--- src/rtl/decode_operand_stage.sv ---
// ID stage of the RV32I pipeline: operand decode, EX/MEM forwarding, load-use bubbles and the ID/EX register.
// Define WB_BYPASS_EN to add a writeback forwarding tier for register files without write-before-read.
module decode_operand_stage #(
    parameter int XLEN  = 32,
    parameter int CNT_W = 16
) (
    input  logic             i_Clk,
    input  logic             i_Reset,
    input  logic             i_Valid,
    output logic             o_Ready,
    input  logic [31:0]      i_Instr,
    input  logic [XLEN-1:0]  i_PC,
    input  logic             i_Flush,
    output logic [4:0]       o_rAddr_1,
    output logic [4:0]       o_rAddr_2,
    input  logic [XLEN-1:0]  i_rData_1,
    input  logic [XLEN-1:0]  i_rData_2,
    input  logic             i_Ex_RegWrite,
    input  logic             i_Ex_IsLoad,
    input  logic [4:0]       i_Ex_Rd,
    input  logic [XLEN-1:0]  i_Ex_Result,
    input  logic             i_Mem_RegWrite,
    input  logic [4:0]       i_Mem_Rd,
    input  logic [XLEN-1:0]  i_Mem_Result,
    input  logic             i_Wb_wEnable,
    input  logic [4:0]       i_Wb_Rd,
    input  logic [XLEN-1:0]  i_Wb_Data,
    output logic             o_Valid,
    input  logic             i_Ready,
    output logic [XLEN-1:0]  o_PC,
    output logic [31:0]      o_Instr,
    output logic [4:0]       o_Rd,
    output logic [XLEN-1:0]  o_Rs1Data,
    output logic [XLEN-1:0]  o_Rs2Data,
    output logic [CNT_W-1:0] o_StallCount
);

    localparam logic [6:0] OP_LUI    = 7'b0110111;
    localparam logic [6:0] OP_AUIPC  = 7'b0010111;
    localparam logic [6:0] OP_JAL    = 7'b1101111;
    localparam logic [6:0] OP_RTYPE  = 7'b0110011;
    localparam logic [6:0] OP_STORE  = 7'b0100011;
    localparam logic [6:0] OP_BRANCH = 7'b1100011;

    logic [6:0]      opcode;
    logic [4:0]      rs1, rs2, dec_rd;
    logic            rs1_used, rs2_used;
    logic            hazard, advance;
    logic signed [XLEN-1:0] op1, op2;

    logic             valid_q, valid_d;
    logic [XLEN-1:0]  pc_q, pc_d;
    logic [31:0]      instr_q, instr_d;
    logic [4:0]       rd_q, rd_d;
    logic signed [XLEN-1:0] rs1_q, rs1_d, rs2_q, rs2_d;
    logic [CNT_W-1:0] cnt_q, cnt_d;

    // First matching producer wins; x0 is hard-wired to zero.
    function automatic logic [XLEN-1:0] fwd(input logic [4:0] rs, input logic [XLEN-1:0] rf_data);
        logic [XLEN-1:0] r;
        r = rf_data;
        if (rs == 5'd0)
            r = '0;
        else if (i_Ex_RegWrite && !i_Ex_IsLoad && i_Ex_Rd == rs)
            r = i_Ex_Result;
        else if (i_Mem_RegWrite && i_Mem_Rd == rs)
            r = i_Mem_Result;
`ifdef WB_BYPASS_EN
        else if (i_Wb_wEnable && i_Wb_Rd == rs)
            r = i_Wb_Data;
`endif
        return r;
    endfunction

    function automatic logic [CNT_W-1:0] sat_inc(input logic [CNT_W-1:0] c);
        return (&c) ? c : c + 1'b1;
    endfunction

    function automatic logic load_use(input logic used, input logic [4:0] rs);
        return used && (rs != 5'd0) && i_Ex_RegWrite && i_Ex_IsLoad && (i_Ex_Rd == rs);
    endfunction

`ifndef WB_BYPASS_EN
    logic unused_wb;
    assign unused_wb = ^{i_Wb_wEnable, i_Wb_Rd, i_Wb_Data};
`endif

    always_comb begin
        opcode   = i_Instr[6:0];
        rs1      = i_Instr[19:15];
        rs2      = i_Instr[24:20];
        rs1_used = !(opcode == OP_LUI || opcode == OP_AUIPC || opcode == OP_JAL);
        rs2_used = (opcode == OP_RTYPE || opcode == OP_STORE || opcode == OP_BRANCH);
        dec_rd   = (opcode == OP_STORE || opcode == OP_BRANCH) ? 5'd0 : i_Instr[11:7];
        op1      = fwd(rs1, i_rData_1);
        op2      = fwd(rs2, i_rData_2);
        hazard   = i_Valid && (load_use(rs1_used, rs1) || load_use(rs2_used, rs2));
        advance  = !valid_q || i_Ready;
    end

    // Next state: flush beats stall, stall holds, hazard inserts a bubble.
    always_comb begin
        valid_d = valid_q;
        pc_d    = pc_q;
        instr_d = instr_q;
        rd_d    = rd_q;
        rs1_d   = rs1_q;
        rs2_d   = rs2_q;
        cnt_d   = cnt_q;
        if (i_Flush) begin
            valid_d = 1'b0;
        end else if (advance) begin
            if (hazard) begin
                valid_d = 1'b0;
                cnt_d   = sat_inc(cnt_q);
            end else begin
                valid_d = i_Valid;
                pc_d    = i_PC;
                instr_d = i_Instr;
                rd_d    = dec_rd;
                rs1_d   = op1;
                rs2_d   = op2;
            end
        end
    end

    // ID/EX register boundary
    always_ff @(posedge i_Clk) begin
        if (i_Reset) begin
            valid_q <= 1'b0;
            pc_q    <= '0;
            instr_q <= '0;
            rd_q    <= '0;
            rs1_q   <= '0;
            rs2_q   <= '0;
            cnt_q   <= '0;
        end else begin
            valid_q <= valid_d;
            pc_q    <= pc_d;
            instr_q <= instr_d;
            rd_q    <= rd_d;
            rs1_q   <= rs1_d;
            rs2_q   <= rs2_d;
            cnt_q   <= cnt_d;
        end
    end

    assign o_Ready      = i_Flush || (advance && !hazard);
    assign o_rAddr_1    = rs1;
    assign o_rAddr_2    = rs2;
    assign o_Valid      = valid_q;
    assign o_PC         = pc_q;
    assign o_Instr      = instr_q;
    assign o_Rd         = rd_q;
    assign o_Rs1Data    = rs1_q;
    assign o_Rs2Data    = rs2_q;
    assign o_StallCount = cnt_q;

endmodule
--- config.mk ---
export PLATFORM = asap7
export DESIGN_NAME = decode_operand_stage
export DESIGN_NICKNAME = d
export VERILOG_FILES = /design/src/rtl/decode_operand_stage.sv
export SDC_FILE = /design/constraint.sdc
export NUM_CORES = 1
export LEC_CHECK = 0
export BUFFER_PORTS_ARGS = -buffer_cell BUFx3_ASAP7_75t_R
export CORE_MARGIN = 1
export CORE_UTILIZATION = 35
export CORNER = BC
export DETAILED_ROUTE_END_ITERATION = 16
export PLACE_DENSITY = 0.6
export SYNTH_ARGS = -nofsm -noshare
export SYNTH_HDL_FRONTEND = slang
export SYNTH_SLANG_ARGS = --single-unit
--- constraint.sdc ---
# times in ps, capacitances in fF
create_clock -name i_Clk -period 370 [get_ports i_Clk]
set_input_delay 55.5 -clock i_Clk [delete_from_list [all_inputs] [get_ports i_Clk]]
set_output_delay 55.5 -clock i_Clk [all_outputs]
set_load 2 [all_outputs]
# == Yosys cells after proc, flatten, opt, wreduce, memory -nomap -nowiden ==
# Index checks and enable logic that the tools add are counted.
# word_totals
regBits,150
latchBits,0
mem_bits_rw,0
mem_bits_ro,0
inputBits,248
out_inout_bits,161
word_cells,64
memories,0
# classes
addsub,1
mul,0
n_div,0
magnitude_cmp,0
eq_ne,10
shift,0
muxes,8
bitwise,3
reduce_logical,35
# op_table
op,n
32-bit two-way mux,6
"7-bit by 6-bit equality test with 1-bit output, second input constant",3
5-bit equality test,4
"16-bit by 1-bit adder with 16-bit output, second input constant",1
16-bit AND reduction,1
1-bit logical AND,15
"7-bit equality test, second input constant",2
5-bit logical NOT,2
5-bit nonzero test,2
1-bit logical OR,8
"7-bit by 5-bit equality test with 1-bit output, second input constant",1
5-bit two-way mux,1
1-bit logical NOT,4
4-bit AND reduction,1
1-bit NOT,3
3-bit AND reduction,1
2-bit OR reduction,1
1-bit two-way mux,1

# == Longest topological paths before layout ==
# Gate-level depths: netlist of the first run.
# logic_depth
word_depth,13
ltp_mapped,8
depth_no_buf,6

# == Worst setup path before layout of the first run ==
# Ideal clock, no wire load.
# synth_timing
path_type,input port to output port
from,input port i_Ex_Rd[3]
to,output port o_Ready
arrival_ps,212.9
required_ps,314.5
slack_ps,101.6
cell_stages,7
path_buffers,1
path_cell_list,XOR2x2 > OR5x1 > OR4x1 > OAI21x1 > BUFx2 > AO21x1 > NAND2x1
# synth_between
elab_chain_len,7
word_cells_on_any_way,9
classes_between,eq/ne (2); reduce/logical (7)
# synth_rtl
element,line_no,text
"start, declared",20,"input logic [4:0] i_Ex_Rd,"
5-bit equality test,80,return used && (rs != 5'd0) && i_Ex_RegWrite && i_Ex_IsLoad && (i_Ex_Rd == rs);
1-bit logical AND,80,
1-bit logical OR (*),97,"hazard = i_Valid && (load_use(rs1_used, rs1) || load_use(rs2_used, rs2));"
1-bit logical AND (*),97,
1-bit logical NOT (*),148,assign o_Ready = i_Flush || (advance && !hazard);
1-bit logical AND (*),148,
1-bit logical OR (*),148,
"end, declared",10,"output logic o_Ready,"
# Mark *: on every way between the ends. The rest lies on a longest branch, timed or not.

# == Worst setup path in the final report of the first run ==
# layout_timing
from,input port i_Instr[23]
to,output port o_Ready
# layout_between
elab_chain_len,10
word_cells_on_any_way,11
classes_between,eq/ne (1); reduce/logical (10)
# layout_rtl
element,line_no,text
"start, declared",11,"input logic [31:0] i_Instr,"
5-bit nonzero test,80,
1-bit logical AND (3 in a row),80,
1-bit logical AND (*),80,
1-bit logical OR (*),97,
1-bit logical AND (*),97,
1-bit logical NOT (*),148,
1-bit logical AND (*),148,
1-bit logical OR (*),148,
# Marks and branches as above.

==> results.json, run 1 <==
{
  "cts-root-buf": "BUFx4",
  "synth_top_area_share_pct": 33.84,
  "ys_warn_count": 1,
  "synth-seq-area-share_pct": 33.84,
  "ctsLongestPathBuffers": 2,
  "hold_viol_final": 0,
  "status": "completed",
  "worstSetupPathType": "in2out",
  "finClkSkew_ps": 3.286,
  "grt_overflow_total": 0,
  "crit_path_cell_trace": "BUFx3 -> XOR2x2 -> OR5x1 -> OR4x1 -> OAI21x1 -> BUFx3 -> AO21x1 -> NAND2x1 -> BUFx3",
  "dp_slack_ps": 69.50,
  "coreArea_sq_um": 362.3,
  "final_cells": 1556,
  "timing.final.crit_period_ps": 300.6,
  "cts_tree": "done",
  "rows": 70,
  "slew_violations": 0,
  "num_antenna_cells": 0,
  "synth_fa_ha_area_share_pct": 0,
  "viasPerCell": 7.620,
  "dp_hpwl_microns": 2979,
  "ys.flop_type": "DFFHQNx1",
  "grt_pass1_vias": 10910,
  "setup_viol": 0,
  "start_util_pct": 35.67,
  "synth_top_area_cell": "DFFHQNx1",
  "end_kind": "output pin",
  "synthesis.instances": 1112,
  "peakVddDrop_v": 0.004309,
  "synth_commonest_cells": "197 x OA21x2, 185 x INVx1, 150 x DFFHQNx1, 132 x AO21x1, 104 x BUFx2",
  "startpoint_type": "input pin",
  "path_buf_inv": 3,
  "crit_family": "simple AND/OR/NAND/NOR gates",
  "cts_sinks": 150,
  "synth_cell_types": 31,
  "synth-compound-area-share_pct": 39.37,
  "synthesis.nets": 1360,
  "portBuffers": 370,
  "synth_most_common_cell": "OA21x2",
  "fin_area_sq_um": 164.8,
  "synth_simple_gate_area_share_pct": 11.29,
  "slowest_delay_ps": 41,
  "pin_count": 409,
  "postPlaceCellArea_sq_um": 158.5,
  "clk_pin_slew_ps": 15,
  "hold_ws_ps": 8.383,
  "critical_path_required_ps": 315,
  "crit_top_cell": "BUFx3",
  "htreeDepth": 4,
  "die_width_microns": 21.22,
  "fin_crit_sh_pct": 81.23,
  "leakagePower_nw": 103.2,
  "num_vias": 11856,
  "drt_drc_violations_left": 0,
  "dp_cells": 1525,
  "cts_buffers": 17,
  "drt_iter0_drc": 248,
  "syn_avg_cell_area_sq_um": 0.1162,
  "relSlewSlack_pct": 24.19,
  "cp_data_arrival_time_ps": 245,
  "clk_latency_ps": 63,
  "die_height_microns": 21.22,
  "wl_per_cell_microns": 2.735,
  "netlist_top_cells_area": "DFFHQNx1 34%, OA21x2 16%, AO21x1 8.9%",
  "ant_nets": 0,
  "grt_pass1_wl_microns": 6250,
  "dr.pass1.iters": 4,
  "track_usage_pct": 11.21,
  "cts_resized": 0,
  "cts_setup_buffers": 0,
  "netlist_area_sq_um": 129.2,
  "gp_congestion": 0.5676,
  "tns_ps": 0,
  "hold_path.class": "in2reg",
  "rsz0062_at_grt": "false",
  "synthXorXnorAreaFrac_pct": 2.234,
  "cap_violations": 0,
  "async_reset_ff_share_pct": 0,
  "crit_slowest_cell": "OR5x1",
  "routed_wl_microns": 4255,
  "ys_seq_elements": 150,
  "area_growth_syn_to_layout_pct": 27.54,
  "power.density_nw_per_um2": 11180,
  "cts_hold_buf": 0,
  "nets": 1652,
  "synth_comb_area_leader": "compound AO/OA/AOI/OAI gates",
  "fmax_mhz": 3327,
  "drive_gt1_share_pct": 52.26,
  "grt_max_degree": 145,
  "fin_util_pct": 45.49,
  "die_area_sq_um": 450.1,
  "p_total_mw": 1.842,
  "worst_pin_slew_ps": 242.6,
  "path_max_fanout": 15,
  "final.setup.worst_slack_ps": 69.44
}
## registers in the layout (all words and copies together) (netlist names)
register / flops
o_Instr: 32
o_PC: 32
o_Rs1Data: 32
o_Rs2Data: 32
o_StallCount: 16
o_Rd: 5
o_Valid: 1
## layer usage
metal	wire, microns	GRT usage, %	share of wire (%)
M2	1603	24.50	38
M3	1776	19.55	42
M4	527	5.568	12
M5	346	6.019	8.1
M6	0	0	0
M7	0	0	0
## area by class of cell
cell class | count | area, sq um
sequential | 150 | 43.74
clock buffer | 26 | 5.409
clock inverter | 5 | 0.9185
tap | 140 | 4.082
multi-input combinational | 663 | 68.37
fill | 2010 | 197.5
timing repair buffer | 387 | 34.20
inverter | 185 | 8.106
## where the power goes
part / internal, mW / total (mW) / switching (mW)
combinational: 0.273 / 0.477 / 0.204
sequential: 0.668 / 0.682 / 0.0141
clock: 0.418 / 0.683 / 0.265
## cell usage in the layout (no fill, tap or decap), drive strengths merged
cell     synthesis  routed
NAND3            2       2
OAI21           19      19
NAND2           11      11
AO21           133     133
BUF            114     413
AOI211           3       3
AO31             1       1
OR2              6       6
XNOR2           13      13
CKINVDC          0       2
AO32            64      64
AND5             8       8
AND4             3       3
INV            185     188
NOR2            12      12
DFFHQN         150     150
AOI21            2       2
OAI22            1       1
OR3             11      11
OA21           197     197
OA211           70      70
AND3            43      43
AO221            1       1
NOR3             1       1
AND2            27      27
OR4             22      22
OR5              8       8
XOR2             5       5
## final timing paths
check,start,end,slack [ps],cells after the start
max,i_Instr[23],o_Ready,69,9
max reg2reg,o_Valid$_SDFFE_PP0P_,o_Rs1Data[27]$_SDFFE_PP0P_,131,5
min,i_PC[24],o_PC[24]$_SDFFE_PP0P_,8,2
min reg2reg,o_StallCount[15]$_SDFFE_PP0P_,o_StallCount[15]$_SDFFE_PP0P_,39,1
## cells by family after synthesis
logic type | Yosys count
compound gates | 491
xor+xnor | 18
buf+inv | 299
flops | 150
simple gates | 154
(Power assumes the default switching activity.)
==> run 2, diff against run 1 <==
==> constraint.sdc (replaced) <==
# times in ps, capacitances in fF
create_clock -name i_Clk -period 290 [get_ports i_Clk]
set_input_delay 43.5 -clock i_Clk [delete_from_list [all_inputs] [get_ports i_Clk]]
set_output_delay 43.5 -clock i_Clk [all_outputs]
set_load 2 [all_outputs]
==> run 2 against run 1 <==
Compared with the run above:
- the run now ends with slew limit, setup timing unresolved
- combinational power rose by 33%
- via count rose by 1.1%
- core utilization rose by 1.5 points
- count of clock-buffer cells in the layout fell by 5
- critical endpoint is now o_StallCount[12]$_SDFFE_PP0P_
==> results.json, run 2 (same netlist as run 1, synthesis figures left out) <==
{
  "drt_iter0_drc": 226,
  "num_antenna_cells": 0,
  "grt_overflow_total": 0,
  "path_max_fanout": 129,
  "crit_slowest_cell": "OA211x2",
  "finClkSkew_ps": 3.933,
  "pin_count": 409,
  "cts_buffers": 17,
  "clk_latency_ps": 63,
  "dr.pass1.iters": 4,
  "routed_wl_microns": 4227,
  "dp_hpwl_microns": 3019,
  "setup_viol": 21,
  "final.setup.worst_slack_ps": -9.387,
  "hold_viol_final": 0,
  "fin_area_sq_um": 170.2,
  "cts_sinks": 150,
  "p_switching_mw": 0.6192,
  "grt_max_degree": 130,
  "worstSetupPathType": "in2reg",
  "p_seq_share_pct": 38.0,
  "gp_congestion": 0.5719,
  "cts_tree": "done",
  "wl_per_cell_microns": 2.595,
  "power.share.clock_pct": 34.2,
  "swShare_pct": 27.06,
  "final_common_cell": "BUFx3",
  "slowest_delay_ps": 105,
  "postPlaceCellArea_sq_um": 160.0,
  "relSlewSlack_pct": -34.41,
  "critical_path_required_ps": 346,
  "power.density_nw_per_um2": 13440,
  "worst_pin_slew_ps": 430.1,
  "area_growth_syn_to_layout_pct": 31.67,
  "portBuffers": 370,
  "grt_pass1_vias": 11090,
  "cp_data_arrival_time_ps": 356,
  "ctsLongestPathBuffers": 2,
  "nets": 1727,
  "drt_drc_violations_left": 0,
  "cap_violations": 0,
  "final_cell_mix": "387 x BUFx3, 197 x OA21x2, 184 x INVx1, 150 x DFFHQNx1, 132 x AO21x1",
  "coreArea_sq_um": 362.3,
  "viasPerCell": 7.357,
  "htreeDepth": 4,
  "crit_path_cell_trace": "BUFx2 -> BUFx3 -> INVx2 -> BUFx6f -> OA211x2",
  "pwr-share-comb_pct": 27.7,
  "die_area_sq_um": 450.1,
  "p_total_mw": 2.288,
  "num_vias": 11985,
  "peakVddDrop_v": 0.004506,
  "cts-root-buf": "BUFx4",
  "intPower_mw": 1.669,
  "hold_ws_ps": 5.545,
  "grt_pass1_wl_microns": 6262,
  "clk_pin_slew_ps": 13,
  "drive_gt1_share_pct": 54.60,
  "ant_nets": 0,
  "rsz0062_at_grt": "false",
  "die_width_microns": 21.22,
  "hold_path.class": "in2reg",
  "status": "finished, violations left",
  "fmax_mhz": 3340,
  "timing.final.crit_period_ps": 299.4,
  "violations": "slew limit, setup timing",
  "fin_crit_sh_pct": 103.2,
  "start_util_pct": 35.67,
  "startpoint_type": "input pin",
  "rows": 70,
  "track_usage_pct": 11.13,
  "slew_violations": 64,
  "die_height_microns": 21.22,
  "end_kind": "flop",
  "leakagePower_nw": 107.1
}
## run 2: final cells by class
class,count,area [sq um]
Clock inverter,8,1.166
Sequential cell,150,43.74
Multi-Input combinational cell,663,68.37
Inverter,185,8.106
Fill cell,1988,192.2
Timing Repair Buffer,462,40.27
Clock buffer,21,4.432
Tap cell,140,4.082
## run 2: per-stage QoR
step	worst slack (ps)	utilization (%)	setup TNS [ps]	std cells
finish	-9.387	46.97	-53.26	1629
global route	21.90	46.97	0	1629
CTS	28.30	46.89	0	1625
detailed placement	17.04	44.17	0	1538
global placement	18.44	44.17	0	1538
floorplan	45.59	-	0	1112
## run 2: final timing paths
path                                                       to                           from  slack (ps)  cells past startpoint
worst min register to register  o_StallCount[15]$_SDFFE_PP0P_  o_StallCount[15]$_SDFFE_PP0P_          39                      1
worst min-delay path                 o_Instr[24]$_SDFFE_PP0P_                    i_Instr[24]           6                      2
worst max-delay path            o_StallCount[12]$_SDFFE_PP0P_                        i_Reset          -9                      5
worst max register to register   o_StallCount[7]$_SDFFE_PP0P_   o_StallCount[4]$_SDFFE_PP0P_          65                      6
## run 2: critical path: cells and delay by family
kind            cells  cell delay (ps)
compound gates      1              105
buf+inv             4               75
## run 2: routing by layer
metal  routed length (microns)  GRT usage (%)
M4                         467          4.573
M6                           0              0
M2                        1615          24.70
M3                        1839          20.33
M5                         304          5.260
M7                           0              0
## run 2: power groups by stage
stage / clock, mW / sequential [mW] / combinational [mW]
after global placement: 0 / 0.893 / 0.612
after global routing: 0.820 / 0.872 / 0.659
after floorplan: 0 / 0.891 / 0.384
after detailed placement: 0 / 0.893 / 0.612
final: 0.783 / 0.870 / 0.634
after CTS: 0.795 / 0.871 / 0.633
## run 2: repair_timing
action / 4_1_cts / 5_1_grt
setup endpoints to repair: 0 / 0
setup buffers: 0 / 0
hold buffers: 58 / 4
gates resized for setup: 0 / 0
endpoints found under the hold margin: 63 / 4
==> run 3, diff against run 2 <==
--- a/config.mk
+++ b/config.mk
@@ -6,6 +6,7 @@
 export NUM_CORES = 1
 export LEC_CHECK = 0
 export BUFFER_PORTS_ARGS = -buffer_cell BUFx3_ASAP7_75t_R
+export CAP_MARGIN = 20
 export CORE_MARGIN = 1
 export CORE_UTILIZATION = 35
 export CORNER = BC
==> constraint.sdc (replaced) <==
# times in ps, capacitances in fF
create_clock -name i_Clk -period 290 [get_ports i_Clk]
set_input_delay 0 -clock i_Clk [delete_from_list [all_inputs] [get_ports i_Clk]]
set_output_delay 0 -clock i_Clk [all_outputs]
set_load 2 [all_outputs]
==> run 3 against run 2 <==
Compared with the run above:
- the flow now finishes without violations
- clock power rose by 7.8%
- non-clock buffer count rose by 570
- sequential cell count did not move
- core utilization rose by 12 points
- final cell count rose by 35%
- sequential power barely moved
- sequential share of layout area fell by 5.1 points
- wire length rose by 16%
- cell area rose by 24%
- largest cell class is now buffers
==> results.json, run 3 (same netlist as run 1, synthesis figures left out) <==
{
  "fin_util_pct": 58.47,
  "cts_sinks": 150,
  "hold_ws_ps": 3.306,
  "nets": 2297,
  "wl_per_cell_microns": 2.230,
  "dp_hpwl_microns": 3033,
  "leakagePower_nw": 132.3,
  "timing.final.crit_period_ps": 238.2,
  "rrSetupSlack_ps": 52,
  "pin_count": 409,
  "cp_data_arrival_time_ps": 297,
  "dr.pass1.iters": 4,
  "end_kind": "flop",
  "cts_buffers": 17,
  "use_m3_pct": 23.03,
  "r2r_start": "o_Valid$_SDFFE_PP0P_",
  "status": "completed",
  "ctsLongestPathBuffers": 2,
  "slew_violations": 0,
  "worst_pin_slew_ps": 168.9,
  "routed_wl_microns": 4910,
  "grt_use_m4_pct": 4.942,
  "viasPerCell": 6.793,
  "peakVddDrop_v": 0.005266,
  "crit_end": "o_PC[17]$_SDFFE_PP0P_",
  "startpoint_type": "flop",
  "start_util_pct": 35.67,
  "worstSetupPathType": "reg2reg",
  "coreArea_sq_um": 362.3,
  "p_total_mw": 2.553,
  "finClkSkew_ps": 3.059,
  "die_width_microns": 21.22,
  "reg2reg_to": "o_PC[17]$_SDFFE_PP0P_",
  "power.density_nw_per_um2": 12050,
  "worstSetupStartpoint": "o_Valid$_SDFFE_PP0P_",
  "final_common_cell": "BUFx2",
  "rsz0062_at_grt": "false",
  "reg2regPathDepth": 6,
  "gp_congestion": 0.5735,
  "ant_nets": 0,
  "cts-root-buf": "BUFx4",
  "clk_pin_slew_ps": 14,
  "fin_crit_sh_pct": 82.13,
  "cap_violations": 0,
  "critical_path_required_ps": 349,
  "drt_drc_violations_left": 0,
  "nFillCells": 1851,
  "path_max_fanout": 69,
  "tns_ps": 0,
  "hold_path.class": "in2reg",
  "hold_viol_final": 0,
  "cts_setup_buffers": 0,
  "fin_area_sq_um": 211.8,
  "relSlewSlack_pct": 47.23,
  "grt_pass1_wl_microns": 6756,
  "fmax_mhz": 4199,
  "rows": 70,
  "grt_overflow_total": 0,
  "area_growth_syn_to_layout_pct": 63.91,
  "die_area_sq_um": 450.1,
  "die_height_microns": 21.22,
  "drive_gt1_share_pct": 67.22,
  "grt_pass1_vias": 12443,
  "final_cell_mix": "643 x BUFx2, 382 x BUFx3, 197 x OA21x2, 184 x INVx1, 150 x DFFHQNx1",
  "clk_latency_ps": 63,
  "num_antenna_cells": 0,
  "num_vias": 14958,
  "portBuffers": 370,
  "track_usage_pct": 11.92,
  "grt_max_degree": 117,
  "htreeDepth": 4,
  "cts_tree": "done",
  "grt_use_m2_pct": 25.79,
  "setup_viol": 0,
  "postPlaceCellArea_sq_um": 159.3,
  "busiest_layer": "M2",
  "drt_iter0_drc": 283
}
## run 3: cell count changes in the layout (fill, tap and decap cells not counted), sizes merged
| cell | change |
|---|---|
| BUF | +575 |
| CKINVDC | -1 |
| INV | -1 |
## run 3: cell type report
class	count	area (sq um)	area share [%]
clock buffer	26	5.118	2.416
clock inverter	6	0.8165	0.3854
inverter	185	8.106	3.827
multi-input combinational	663	68.37	32.27
sequential	150	43.74	20.65
tap	140	4.082	1.927
timing repair buffer	1032	81.60	38.52
## run 3: worst max-delay path, stage by stage, from the launching register on
cell and delay [ps]:
DFFHQNx1 40, NOR2x1 20, NOR2x1 26, AND2x4 40, AO21x1 31, OA211x2 26
BUFx2 15
## run 3: where the power goes
group | internal [mW] | switching (mW)
logic | 0.511 | 0.326
clock network | 0.505 | 0.339
registers | 0.853 | 0.0187
total | 1.87 | 0.684
## run 3: worst min path at each step
stage / from / endpoint / slack (ps) / cells after the start
after detailed placement: i_Reset / o_StallCount[15]$_SDFFE_PP0P_ / 20 / 2
after floorplan: i_Reset / o_StallCount[0]$_SDFFE_PP0P_ / 5 / 2
final: i_PC[0] / o_PC[0]$_SDFFE_PP0P_ / 3 / 6
after global routing: i_Mem_Result[12] / o_Rs1Data[12]$_SDFFE_PP0P_ / -0.007 / 6
after global placement: i_Reset / o_StallCount[15]$_SDFFE_PP0P_ / 20 / 2
after CTS: i_Ex_Result[10] / o_Rs2Data[10]$_SDFFE_PP0P_ / -26 / 4
## run 3: timing repair
| item | 4_1_cts | 5_1_grt |
|---|---|---|
| endpoints found under the hold margin | 146 | 121 |
| gates resized for setup | 0 | 0 |
| hold buffers | 314 | 325 |
## run 3: stage by stage
step	cells	setup WS (ps)
finish	2202	51.84
global route	2202	48.27
CTS	1877	64.80
detailed placement	1531	48.03
global placement	1531	49.12
floorplan	1112	75.80
## run 3: layer usage
metal / vias to the layer above / wire length [microns]
M1: 5773 / -
M2: 7745 / 1721
M3: 1165 / 2340
M4: 275 / 567
M5: 0 / 279
M6: 0 / 0
M7: - / 0
